===== config.mk =====
export PLATFORM = asap7
export DESIGN_NAME = regfile_writeback_queue_flat
export DESIGN_NICKNAME = d
export VERILOG_FILES = /design/src/rtl/regfile_writeback_queue_if.sv /design/src/rtl/regfile_writeback_queue.sv /design/src/flat_wrapper.sv
export SDC_FILE = /design/constraint.sdc
export NUM_CORES = 1
export LEC_CHECK = 0
export BUFFER_PORTS_ARGS = -buffer_cell BUFx4_ASAP7_75t_R
export CELL_PAD_IN_SITES_DETAIL_PLACEMENT = 2
export CELL_PAD_IN_SITES_GLOBAL_PLACEMENT = 2
export CORE_MARGIN = 1
export CORE_UTILIZATION = 32
export CORNER = BC
export CTS_CLUSTER_SIZE = 10
export DETAILED_ROUTE_END_ITERATION = 7
export MAX_ROUTING_LAYER = M5
export PLACE_DENSITY = 0.9
export REMOVE_ABC_BUFFERS = 1
export SLEW_MARGIN = 15
export SYNTH_ARGS = -nofsm -noshare
export SYNTH_HDL_FRONTEND = slang
export SYNTH_SLANG_ARGS = --single-unit

===== constraint.sdc =====
# times in ps, capacitances in fF
create_clock -name clk -period 320 [get_ports clk]
set_input_delay 64 -clock clk [delete_from_list [all_inputs] [get_ports clk]]
set_output_delay 64 -clock clk [all_outputs]
set_load 1 [all_outputs]

===== src/rtl/regfile_writeback_queue_if.sv =====
// -----------------------------------------------------------------------------
// regfile_writeback_queue_if
//
// Bundles the handshake and register-file write signals of the writeback
// queue.
//   s0_*      : producer port 0 (ALU) result handshake
//   s1_*      : producer port 1 (load / multi-cycle) result handshake
//   wb_stall  : hold the queue head this cycle
//   regwe/Rw/Din : register file write port
// Modports:
//   master : producer / register-file side (drives valids, data, wb_stall)
//   slave  : the queue itself
// -----------------------------------------------------------------------------
interface regfile_writeback_queue_if #(
    parameter int AW = 6,
    parameter int DW = 32
) ();
    logic          s0_valid;
    logic [AW-1:0] s0_rd;
    logic [DW-1:0] s0_data;
    logic          s0_ready;

    logic          s1_valid;
    logic [AW-1:0] s1_rd;
    logic [DW-1:0] s1_data;
    logic          s1_ready;

    logic          wb_stall;
    logic          regwe;
    logic [AW-1:0] Rw;
    logic [DW-1:0] Din;

    modport master (
        output s0_valid, s0_rd, s0_data,
        output s1_valid, s1_rd, s1_data,
        output wb_stall,
        input  s0_ready, s1_ready,
        input  regwe, Rw, Din
    );

    modport slave (
        input  s0_valid, s0_rd, s0_data,
        input  s1_valid, s1_rd, s1_data,
        input  wb_stall,
        output s0_ready, s1_ready,
        output regwe, Rw, Din
    );
endinterface


===== src/rtl/regfile_writeback_queue.sv =====
// -----------------------------------------------------------------------------
// regfile_writeback_queue
//
// In-order writeback queue between two result producers and the register
// file. Results from port 0 and port 1 are buffered in a circular FIFO of
// DEPTH entries and drained one per cycle onto the register file write port.
// Optional bypass lookups let decode see pending results before commit.
//
// Optional feature macro: WBQ_BYPASS_EN
//   defined     : ra/rb lookups return the youngest pending matching entry
//   not defined : ra_hit/rb_hit/ra_data/rb_data are tied to 0
//
// Ports:
//   clk      : clock, rising edge
//   reset    : synchronous, active-high; discards all stored entries
//   wbq      : slave side of regfile_writeback_queue_if
//              (s0/s1 handshakes, wb_stall, regwe/Rw/Din)
//   ra, rb   : bypass lookup indices
//   ra_hit, rb_hit   : a pending entry targets ra / rb
//   ra_data, rb_data : data of the youngest pending match
//   count    : entries currently stored
// -----------------------------------------------------------------------------
module regfile_writeback_queue #(
    parameter int DEPTH = 4,
    parameter int AW    = 6,
    parameter int DW    = 32
) (
    input  logic                      clk,
    input  logic                      reset,
    regfile_writeback_queue_if.slave  wbq,
    input  logic [AW-1:0]             ra,
    input  logic [AW-1:0]             rb,
    output logic                      ra_hit,
    output logic                      rb_hit,
    output logic [DW-1:0]             ra_data,
    output logic [DW-1:0]             rb_data,
    output logic [$clog2(DEPTH):0]    count
);
    localparam int PW = $clog2(DEPTH);
    localparam int CW = PW + 1;

    logic [PW-1:0] head_reg;
    logic [PW-1:0] tail_reg;
    logic [CW-1:0] count_reg;

    logic [AW-1:0] rd_mem   [DEPTH];
    logic [DW-1:0] data_mem [DEPTH];

    logic [CW-1:0] free;
    logic          s0_ready;
    logic          s1_ready;
    logic          acc0;
    logic          acc1;
    logic          pop;
    logic          not_empty;
    logic [PW-1:0] tail_plus1;
    logic [PW-1:0] s1_slot;
    logic [PW-1:0] head_next;
    logic [PW-1:0] tail_next;
    logic [CW-1:0] count_next;

    // Ready is derived from registered occupancy only, so a pop in the same
    // cycle never opens a slot early. Held low during reset because any
    // handshake in that cycle is dropped.
    assign free      = CW'(DEPTH) - count_reg;
    assign s0_ready  = !reset && (free >= CW'(1));
    assign s1_ready  = !reset && ((free >= CW'(2)) ||
                                  ((free == CW'(1)) && !wbq.s0_valid));
    assign acc0      = wbq.s0_valid && s0_ready;
    assign acc1      = wbq.s1_valid && s1_ready;

    assign not_empty = (count_reg != '0);
    assign pop       = !reset && not_empty && !wbq.wb_stall;

    assign wbq.s0_ready = s0_ready;
    assign wbq.s1_ready = s1_ready;
    assign wbq.regwe    = pop;
    assign wbq.Rw       = (!reset && not_empty) ? rd_mem[head_reg]   : '0;
    assign wbq.Din      = (!reset && not_empty) ? data_mem[head_reg] : '0;
    assign count        = count_reg;

    // Port 0 is older: it takes the tail slot, port 1 follows it.
    assign tail_plus1 = tail_reg + PW'(1);
    assign s1_slot    = acc0 ? tail_plus1 : tail_reg;
    assign tail_next  = tail_reg + PW'(acc0) + PW'(acc1);
    assign head_next  = head_reg + PW'(pop);
    assign count_next = count_reg + CW'(acc0) + CW'(acc1) - CW'(pop);

    always_ff @(posedge clk) begin
        if (reset) begin
            head_reg  <= '0;
            tail_reg  <= '0;
            count_reg <= '0;
        end else begin
            head_reg  <= head_next;
            tail_reg  <= tail_next;
            count_reg <= count_next;
        end
    end

    // Entry storage carries no reset; validity is tracked by head/count.
    always_ff @(posedge clk) begin
        if (acc0) begin
            rd_mem[tail_reg]   <= wbq.s0_rd;
            data_mem[tail_reg] <= wbq.s0_data;
        end
        if (acc1) begin
            rd_mem[s1_slot]    <= wbq.s1_rd;
            data_mem[s1_slot]  <= wbq.s1_data;
        end
    end

`ifdef WBQ_BYPASS_EN
    // Offset gi from head is age order: larger gi is younger. Only the
    // stored entries are scanned; same-cycle incoming results are not.
    // The head being written this cycle stays visible until the edge.
    logic [PW-1:0]    slot_idx [DEPTH];
    logic [DEPTH-1:0] match_a;
    logic [DEPTH-1:0] match_b;

    for (genvar gi = 0; gi < DEPTH; gi++) begin : g_scan
        logic live;
        assign slot_idx[gi] = head_reg + PW'(gi);
        assign live         = !reset && (CW'(gi) < count_reg);
        assign match_a[gi]  = live && (rd_mem[slot_idx[gi]] == ra);
        assign match_b[gi]  = live && (rd_mem[slot_idx[gi]] == rb);
    end

    always_comb begin
        ra_hit  = 1'b0;
        rb_hit  = 1'b0;
        ra_data = '0;
        rb_data = '0;
        // Later (younger) matches overwrite earlier ones.
        for (int i = 0; i < DEPTH; i++) begin
            if (match_a[i]) begin
                ra_hit  = 1'b1;
                ra_data = data_mem[slot_idx[i]];
            end
            if (match_b[i]) begin
                rb_hit  = 1'b1;
                rb_data = data_mem[slot_idx[i]];
            end
        end
    end
`else
    // Lookup indices are intentionally ignored in this build.
    logic bypass_unused;
    assign bypass_unused = ^{ra, rb};
    assign ra_hit  = 1'b0;
    assign rb_hit  = 1'b0;
    assign ra_data = '0;
    assign rb_data = '0;
`endif

endmodule


===== src/flat_wrapper.sv =====
// flat-port wrapper written by rule: the top's interface ports become plain ports
module regfile_writeback_queue_flat 
#(
    parameter int DEPTH = 4,
    parameter int AW    = 6,
    parameter int DW    = 32
)
  (clk, reset, ra, rb, ra_hit, rb_hit, ra_data, rb_data, count, wbq_s0_valid, wbq_s0_rd, wbq_s0_data, wbq_s1_valid, wbq_s1_rd, wbq_s1_data, wbq_wb_stall, wbq_s0_ready, wbq_s1_ready, wbq_regwe, wbq_Rw, wbq_Din);
  regfile_writeback_queue_if #(.AW(AW), .DW(DW)) wbq_i ();
  input  logic clk;
  input  logic reset;
  input  logic [AW-1:0] ra;
  input  logic [AW-1:0] rb;
  output logic ra_hit;
  output logic rb_hit;
  output logic [DW-1:0] ra_data;
  output logic [DW-1:0] rb_data;
  output logic [$clog2(DEPTH):0] count;
  input wire logic [$bits(wbq_i.s0_valid)-1:0] wbq_s0_valid;
  input wire logic [$bits(wbq_i.s0_rd)-1:0] wbq_s0_rd;
  input wire logic [$bits(wbq_i.s0_data)-1:0] wbq_s0_data;
  input wire logic [$bits(wbq_i.s1_valid)-1:0] wbq_s1_valid;
  input wire logic [$bits(wbq_i.s1_rd)-1:0] wbq_s1_rd;
  input wire logic [$bits(wbq_i.s1_data)-1:0] wbq_s1_data;
  input wire logic [$bits(wbq_i.wb_stall)-1:0] wbq_wb_stall;
  output wire logic [$bits(wbq_i.s0_ready)-1:0] wbq_s0_ready;
  output wire logic [$bits(wbq_i.s1_ready)-1:0] wbq_s1_ready;
  output wire logic [$bits(wbq_i.regwe)-1:0] wbq_regwe;
  output wire logic [$bits(wbq_i.Rw)-1:0] wbq_Rw;
  output wire logic [$bits(wbq_i.Din)-1:0] wbq_Din;
  assign wbq_i.s0_valid = wbq_s0_valid;
  assign wbq_i.s0_rd = wbq_s0_rd;
  assign wbq_i.s0_data = wbq_s0_data;
  assign wbq_i.s1_valid = wbq_s1_valid;
  assign wbq_i.s1_rd = wbq_s1_rd;
  assign wbq_i.s1_data = wbq_s1_data;
  assign wbq_i.wb_stall = wbq_wb_stall;
  assign wbq_s0_ready = wbq_i.s0_ready;
  assign wbq_s1_ready = wbq_i.s1_ready;
  assign wbq_regwe = wbq_i.regwe;
  assign wbq_Rw = wbq_i.Rw;
  assign wbq_Din = wbq_i.Din;
  regfile_writeback_queue #(.DEPTH(DEPTH), .AW(AW), .DW(DW)) u_core (.clk(clk), .reset(reset), .wbq(wbq_i), .ra(ra), .rb(rb), .ra_hit(ra_hit), .rb_hit(rb_hit), .ra_data(ra_data), .rb_data(rb_data), .count(count));
endmodule

==> flow_metrics.py, run 1 <==
metrics = {
    "global_route": {
        "grt_overflow": 0,
        "grt_max_degree": 78,
        "grt_pass1_vias": 11700,
        "grt_first_pass_wirelength_mm": 6.47,
        "grt_usage_pct": 12.6,
    },
    "synthesis": {
        "ys_seq_area_share_pct": 31.8,
        "ys_ff_latch": 159,
        "synth_top_area_share_pct": 31.8,
        "async_reset_ff_share_pct": 0,
        "syn_area_per_cell_um2": 0.114,
        "syn_inst": 1279,
        "ys_warn_count": 1,
        "ys.flop_type": "DFFHQNx1",
        "ys_top_cells_by_area": "DFFHQNx1, OR3x1, OA21x2",
        "yosys.cell_types.count": 26,
        "synth_area_um2": 146,
        "yosysTopAreaCell": "DFFHQNx1",
    },
    "detailed_routing": {
        "finalWirelength_mm": 4.37,
        "drc": 0,
        "vias_per_cell": 7.84,
        "dr_total_vias": 11900,
        "ant_nets": 0,
        "initialDrtViolationCount": 229,
        "drtPass1Iterations": 5,
        "wire_per_inst_um": 2.87,
    },
    "floorplanning": {
        "coreArea_um2": 448,
        "die-area_um2": 545,
        "start_util_pct": 32.5,
        "io-pin-count": 203,
        "die_h_um": 23.3,
        "rows": 78,
        "die_w_um": 23.3,
    },
    "power_and_ir_drop": {
        "p_sw_uw": 1640,
        "vdd_drop_max_uv": 7510,
        "combinationalPowerShare_pct": 44.9,
        "p_sw_share_pct": 32.9,
        "pwr-share-seq_pct": 34.7,
        "leakage_uw": 0.109,
        "clock_power_share_pct": 20.4,
        "internal_power_uw": 3360,
        "power.density_nw_per_um2": 30100,
    },
    "clock_network": {
        "cts-buffers-inserted": 17,
        "cts_max_path_buffers": 2,
        "numClockSinks": 159,
        "clk_pin_slew_ps": 11,
        "insertion_delay_ps": 65,
        "root_buffer": "BUFx8",
        "htreeDepth": 4,
        "cts_tree": "built",
    },
    "worst_setup_path": {
        "cp_max_fo": 21,
        "critPathCaptureType": "primary output",
        "cp_cell_sequence": "BUFx6f, BUFx12f, NAND2x1, OA211x2, OA21x2, BUFx4",
        "cp_data_arrival_time_ps": 246,
        "path_buf_inv": 3,
        "critPathMaxStageDelay_ps": 62,
        "worstPathRequired_ps": 256,
        "cp_slowest_cell": "DFFHQNx3",
        "critPathLaunchType": "flip-flop",
        "crit_family": "flip-flops",
        "critPathKind": "flip-flop to primary output",
    },
    "layout": {
        "fin_area_um2": 166,
        "final_nets": 1448,
        "layout-drive-gt1-share_pct": 31.6,
        "largest_reg_flops": 128,
        "fill_cells": 2679,
        "n_antenna_cell": 0,
        "multiInputGateArea_um2": 81.5,
        "fin_cells": 1521,
        "area_growth_pct": 14.0,
        "final-seq-area_um2": 46.4,
    },
    "sta": {
        "clock_skew_ps": 10.5,
        "period_needed_ps": 310,
        "tightest_slew_ps": 165,
        "layout_worst_path_cycle_share_pct": 97.0,
        "slew_violations": 0,
        "hold_viol": 0,
        "rsz0062_at_grt": "false",
        "max_freq_mhz": 3220,
        "final-setup-viol-count": 0,
        "relSlewSlack_pct": 48.6,
    },
    "min_path": {
        "worstHoldPathType": "primary input to flip-flop",
    },
    "status": {
        "status": "completed",
    },
    "place": {
        "gp_congestion": 0.581,
        "io_buffers": 124,
        "dp.cells": 1481,
        "hpwl_mm": 2.90,
        "place_area_um2": 158,
    },
    "run": {
        "drv_cap": 0,
    },
}
==> kinds of logic (layout without fill, tap and decap cells) <==
kind of cell	Yosys count	in the layout	synth area share, %
and+or+nand+nor	449	449	27.2
AOI/OAI and AO/OA	387	387	27.6
buffers and inverters	275	296	12.5
DFF	159	159	31.8
xor gates and xnor gates	5	5	0.550
adders and majority gates	3	3	0.420
other	1	66	0.0300
==> stage by stage <==
step / hold WS [ps] / setup slack, ps / total power, µW / utilization [%] / setup TNS [ps]
2_1_floorplan: 44.4 / -484 / 3550 / - / -51813
3_3_place_gp: 45.3 / 11.1 / 3930 / 35.2 / 0
3_5_place_dp: 45.4 / 9.42 / 3980 / 35.2 / 0
4_1_cts: 12.8 / 1.50 / 5000 / 36.9 / 0
5_1_grt: 12.0 / 0.775 / 5160 / 37.1 / 0
6_report: 15.8 / 9.71 / 5000 / 37.1 / 0
==> metal layers <==
metal | global-route usage (%) | vias up | wire length [µm]
M3 | 20.8 | 662 | 2210
M4 | 2.65 | 126 | 351
M7 | - | - | 0
M6 | - | 0 | 0
M2 | 21.1 | 6706 | 1690
M5 | 2.06 | 0 | 118
M1 | - | 4427 | -
==> worst paths after layout <==
kind	depth (start not counted)	slack (ps)	end	start
worst max-delay path	6	10	wbq_Rw[2]	u_core.head_reg[0]
worst max register to register	9	24	u_core.data_mem[1][0]	u_core.count[2]
worst min register to register	2	46	u_core.data_mem[1][24]	u_core.data_mem[1][24]
worst min-delay path	2	16	u_core.tail_reg[1]	reset
==> power groups by stage <==
stage	sequential [µW]	clock, µW	combinational, µW
2_1_floorplan	1780	0	1770
3_3_place_gp	1760	0	2170
3_5_place_dp	1770	0	2210
4_1_cts	1740	1020	2230
5_1_grt	1760	1050	2350
6_report	1740	1020	2250
==> area by class of cell <==
class	instances	share of cell area, %
clock buffers	27	4.44
clock inverters	5	0.246
inverters	86	2.31
multi-input cells	844	49.0
flip-flops and latches	159	27.9
well taps	156	2.74
tie cells	66	1.74
repair buffers	178	11.6
==> Yosys cell counts, types with 3 or more instances <==
cell type  number
OR3x1         230
BUFx2         160
DFFHQNx1      159
NAND2x1       118
OA21x2        116
AO21x1        114
INVx1          83
AND3x1         80
OA211x2        78
AOI21x1        76
BUFx3          26
AND2x2         11
NOR2x1          5
XNOR2x2         5
BUFx6f          3
FAx1            3
==> placed cells by master (no fill, tap or decap), types with 3 or more instances in the layout <==
master and n:
AND2x2 11, AND3x1 79, AO21x1 114, AOI21x1 76, BUFx16f 16, BUFx2 4, BUFx24 5, BUFx3 32
BUFx4 124, BUFx4f 3, BUFx6f 18, DFFHQNx1 157, FAx1 3, INVx1 83, INVx3 4, NAND2x1 116
NOR2x1 5, OA211x2 78, OA21x2 116, OR3x1 230, TIELOx1 66, XNOR2x2 5
==> repair_timing <==
item                       4_1_cts  5_1_grt
setup buffers                    1        7
hold buffers                     0        0
resized for setup                0        3
pin swaps                        0        1
setup endpoints to repair       14       30
No activity file was read; power rests on OpenSTA's default activity.
==> inputs of run 2 (changes only) <==
--- a/config.mk
+++ b/config.mk
@@ -8,7 +8,7 @@
 export BUFFER_PORTS_ARGS = -buffer_cell BUFx4_ASAP7_75t_R
 export CELL_PAD_IN_SITES_DETAIL_PLACEMENT = 2
 export CELL_PAD_IN_SITES_GLOBAL_PLACEMENT = 2
-export CORE_MARGIN = 1
+export CORE_MARGIN = 0.75
 export CORE_UTILIZATION = 32
 export CORNER = BC
 export CTS_CLUSTER_SIZE = 10
==> run 2 against run 1 <==
Compared with the run above: maximum frequency decreased by 0.37%; design area decreased by 1.2%; global-route usage increased by 0.24 points; sequential share of layout area increased by 0.34 points; routed wire length decreased by 1.8%; via count increased by 0.36%.
==> flow_metrics.py, run 2 (synthesis results as in run 1) <==
metrics = {
    "status": {
        "status": "completed",
    },
    "run": {
        "drv_cap": 0,
    },
    "detailed_routing": {
        "wl_m2_mm": 1.67,
        "wire_per_inst_um": 2.84,
        "wl_m3_mm": 2.16,
        "vias_per_cell": 7.92,
        "initialDrtViolationCount": 200,
        "dr_total_vias": 12000,
        "finalWirelength_mm": 4.29,
        "ant_nets": 0,
        "drtPass1Iterations": 4,
        "drc": 0,
        "m4_length_um": 344,
    },
    "clock_network": {
        "cts_tree": "built",
        "ctsResizeCount": 0,
        "cts-buffers-inserted": 17,
        "numClockSinks": 159,
        "insertion_delay_ps": 60,
        "root_buffer": "BUFx8",
        "htreeDepth": 4,
        "clk_pin_slew_ps": 10,
        "cts_max_path_buffers": 2,
    },
    "power_and_ir_drop": {
        "vdd_drop_max_uv": 5600,
        "power.density_nw_per_um2": 30100,
        "leakage_uw": 0.106,
        "finalPower_uw": 4940,
    },
    "sta": {
        "rsz0062_at_grt": "false",
        "setup_ws_ps": 8.56,
        "layout_worst_path_cycle_share_pct": 97.3,
        "max_freq_mhz": 3210,
        "hold_viol": 0,
        "slew_violations": 0,
        "tns_ps": 0,
        "period_needed_ps": 311,
        "relSlewSlack_pct": 48.6,
        "clock_skew_ps": 4.71,
        "final-setup-viol-count": 0,
        "tightest_slew_ps": 165,
    },
    "worst_setup_path": {
        "reg2reg_slack_ps": 24,
        "cp_data_arrival_time_ps": 247,
        "reg2reg_depth": 9,
        "r2r_end": "u_core.data_mem[1][25]",
        "critPathCaptureType": "primary output",
        "worstPathRequired_ps": 256,
        "worst_r2r_startpoint": "u_core.count[1]",
        "cp_max_fo": 17,
        "critPathLaunchType": "flip-flop",
        "crit_start": "u_core.head_reg[0]",
        "critPathKind": "flip-flop to primary output",
    },
    "place": {
        "io_buffers": 124,
        "hpwl_mm": 2.73,
        "gp_congestion": 0.580,
        "dp.cells": 1477,
        "post-place-ws_ps": 11.9,
    },
    "floorplanning": {
        "io-pin-count": 203,
        "start_util_pct": 32.5,
        "die_w_um": 22.8,
        "coreArea_um2": 449,
        "die-area_um2": 522,
        "rows": 78,
        "die_h_um": 22.8,
    },
    "layout": {
        "final_common_cell": "OR3x1",
        "layout_common_cells": "OR3x1, DFFHQNx1, BUFx4",
        "largest_reg_flops": 128,
        "layout-drive-gt1-share_pct": 31.0,
        "fin_util_pct": 36.6,
        "n_antenna_cell": 0,
        "fin_cells": 1510,
        "area_growth_pct": 12.6,
        "final_nets": 1437,
    },
    "min_path": {
        "min_to": "u_core.tail_reg[1]",
        "hold_start": "reset",
        "min_path_cells": 2,
        "worstHoldPathType": "primary input to flip-flop",
    },
    "global_route": {
        "grt_usage_pct": 12.8,
        "grt_pass1_vias": 11800,
        "grt_overflow": 0,
        "grt_max_degree": 79,
        "grt_first_pass_wirelength_mm": 6.50,
    },
}
run 2: per-stage QoR:
stage,area [µm²],hold WS [ps]
floorplan,134,44.4
global placement,157,45.4
detailed placement,157,45.5
CTS,164,14.2
global route,164,16.9
finish,164,19.4
run 2: cell type report:
| class | count | area, µm² |
|---|---|---|
| Tap cell | 156 | 4.55 |
| Clock inverter | 6 | 0.467 |
| Clock buffer | 26 | 7.10 |
| Multi-Input combinational cell | 844 | 81.5 |
| Sequential cell | 159 | 46.4 |
| Tie cell | 66 | 2.89 |
| Inverter | 86 | 3.85 |
| Timing Repair Buffer | 167 | 17.5 |
| Fill cell | 2638 | 285 |
run 2: power by group:
| part | switching (µW) | internal, µW | leakage (µW) |
|---|---|---|---|
| clock network | 352 | 638 | 0.00737 |
| registers | 291 | 1450 | 0.0237 |
| logic | 995 | 1210 | 0.0751 |
run 2: critical path, stage by stage, from the launching register on:
cell      delay [ps]
DFFHQNx3          72
BUFx3             36
NAND2x1           15
OA211x2           21
OA21x2            16
BUFx4             17
run 2: worst max path at each step:
stage                                  to  slack [ps]
finish                        wbq_Din[10]           9
global route                  wbq_Din[20]         0.7
CTS                           wbq_Din[20]           5
detailed placement  u_core.data_mem[1][7]          12
global placement    u_core.data_mem[1][7]          13
floorplan           u_core.data_mem[1][0]        -484
run 2: repair_timing:
item	4_1_cts	5_1_grt
hold endpoints to repair	0	0
endpoints found under the setup margin	33	0
hold buffers	0	0
setup buffers	1	0
run 2: metal layers:
| layer | share of wire [%] | vias up | track usage (%) |
|---|---|---|---|
| M1 | - | 4406 | - |
| M2 | 39 | 6762 | 22.4 |
| M3 | 50 | 660 | 20.8 |
| M4 | 8.0 | 136 | 2.22 |
| M5 | 2.5 | 0 | 2.13 |
| M6 | 0 | 0 | - |
| M7 | 0 | - | - |
==> inputs of run 3 (changes only) <==
--- a/config.mk
+++ b/config.mk
@@ -15,6 +15,7 @@
 export DETAILED_ROUTE_END_ITERATION = 7
 export MAX_ROUTING_LAYER = M5
 export PLACE_DENSITY = 0.9
+export RECOVER_POWER = 25
 export REMOVE_ABC_BUFFERS = 1
 export SLEW_MARGIN = 15
 export SYNTH_ARGS = -nofsm -noshare
==> run 3 against run 2 <==
Compared with the run above: non-clock buffer count stayed put; first-iteration DRC count stayed put; clock power hardly changed; cell count stayed put; maximum frequency hardly changed; largest cell class unchanged; largest power group unchanged.
==> flow_metrics.py, run 3 (synthesis results as in run 1) <==
metrics = {
    "clock_network": {
        "htreeDepth": 4,
        "cts-buffers-inserted": 17,
        "numClockSinks": 159,
        "clk_pin_slew_ps": 10,
        "root_buffer": "BUFx8",
        "ctsResizeCount": 0,
        "insertion_delay_ps": 60,
        "cts_hold_buffers": 0,
        "cts_max_path_buffers": 2,
        "cts_setup_buffers": 1,
        "cts_tree": "built",
    },
    "layout": {
        "area_growth_pct": 12.5,
        "layout-drive-gt1-share_pct": 30.9,
        "final-seq-area_um2": 46.4,
        "layout_common_cells": "OR3x1, DFFHQNx1, BUFx4",
        "largest_reg_flops": 128,
        "n_antenna_cell": 0,
        "fill_cells": 2643,
        "final_nets": 1437,
        "fin_util_pct": 36.5,
        "multiInputGateArea_um2": 81.3,
        "fin_area_um2": 164,
        "final_common_cell": "OR3x1",
    },
    "sta": {
        "rsz0062_at_grt": "false",
        "setup_ws_ps": 8.63,
        "layout_worst_path_cycle_share_pct": 97.3,
        "tns_ps": 0,
        "period_needed_ps": 311,
        "hold_viol": 0,
        "tightest_slew_ps": 168,
        "holdWs_ps": 19.3,
        "max_freq_mhz": 3210,
        "relSlewSlack_pct": 47.4,
        "final-setup-viol-count": 0,
        "slew_violations": 0,
        "clock_skew_ps": 4.69,
    },
    "power_and_ir_drop": {
        "power.density_nw_per_um2": 30100,
        "leakage_uw": 0.106,
        "vdd_drop_max_uv": 5600,
    },
    "floorplanning": {
        "die-area_um2": 522,
        "coreArea_um2": 449,
        "die_w_um": 22.8,
        "start_util_pct": 32.5,
        "rows": 78,
        "die_h_um": 22.8,
        "io-pin-count": 203,
    },
    "place": {
        "post-place-ws_ps": 11.9,
        "place_area_um2": 157,
        "hpwl_mm": 2.73,
        "io_buffers": 124,
        "gp_congestion": 0.580,
    },
    "detailed_routing": {
        "ant_nets": 0,
        "vias_per_cell": 7.91,
        "initialDrtViolationCount": 200,
        "drc": 0,
        "wire_per_inst_um": 2.84,
        "finalWirelength_mm": 4.29,
        "drtPass1Iterations": 4,
        "dr_total_vias": 11900,
    },
    "global_route": {
        "grt_overflow": 0,
        "grt_usage_pct": 12.8,
        "grt_first_pass_wirelength_mm": 6.50,
        "grt_pass1_vias": 11800,
        "grt_max_degree": 79,
    },
    "min_path": {
        "worstHoldPathType": "primary input to flip-flop",
        "min_path_cells": 2,
    },
    "worst_setup_path": {
        "critPathKind": "flip-flop to primary output",
        "critPathCaptureType": "primary output",
        "path_depth": 5,
        "critPathMaxStageDelay_ps": 72,
        "cp_cell_sequence": "BUFx3, NAND2x1, OA211x2, OA21x2, BUFx4",
        "path_buf_inv": 2,
        "crit_family": "flip-flops",
        "cp_max_fo": 17,
        "worstPathRequired_ps": 256,
        "cp_slowest_cell": "DFFHQNx3",
        "cp_data_arrival_time_ps": 247,
        "critPathLaunchType": "flip-flop",
        "reg2reg_depth": 9,
    },
    "run": {
        "drv_cap": 0,
    },
    "status": {
        "status": "completed",
    },
}
==> run 3: through the flow <==
stage,total power [µW],std cells
6_report,4940,1510
5_1_grt,5090,1510
4_1_cts,4950,1510
3_5_place_dp,3960,1477
3_3_place_gp,3920,1477
2_1_floorplan,3550,1155
==> run 3: layout make-up <==
| cell class | instances | share of cell area [%] |
|---|---|---|
| inverters | 86 | 2.35 |
| clock buffers | 26 | 4.33 |
| repair buffers | 167 | 10.6 |
| multi-input cells | 844 | 49.6 |
| clock inverters | 6 | 0.284 |
| flip-flops and latches | 159 | 28.3 |
| well taps | 156 | 2.77 |
| tie cells | 66 | 1.76 |
==> run 3: final timing paths <==
kind | startpoint | endpoint | slack (ps)
worst max-delay path | u_core.head_reg[0] | wbq_Din[10] | 9
worst min-delay path | reset | u_core.tail_reg[1] | 19
worst max register to register | u_core.count[2] | u_core.data_mem[1][25] | 14
worst min register to register | u_core.data_mem[1][22] | u_core.data_mem[1][22] | 46
==> run 3: worst reg2reg max path: stages (launching register included) <==
cell and delay [ps]:
DFFHQNx1 50, INVx2 14, OR4x2 40, NAND3x1 33
FAx1 26, BUFx3 24, NAND2x2 15, BUFx24 26
OR3x1 51, AND3x1 17
==> run 3: power breakdown <==
group	internal (µW)	switching (µW)	total [µW]	leakage, µW
Clock	638	352	990	0.00737
Sequential	1450	291	1740	0.0237
Combinational	1210	993	2200	0.0749
Total	3300	1640	4940	0.106
==> run 3: per-layer routing <==
metal | global-route usage [%] | vias to the layer above | wire length (µm)
M1 | - | 4407 | -
M6 | - | 0 | 0
M2 | 22.4 | 6736 | 1680
M4 | 2.22 | 138 | 343
M5 | 2.13 | 0 | 109
M7 | - | - | 0
M3 | 20.8 | 663 | 2160
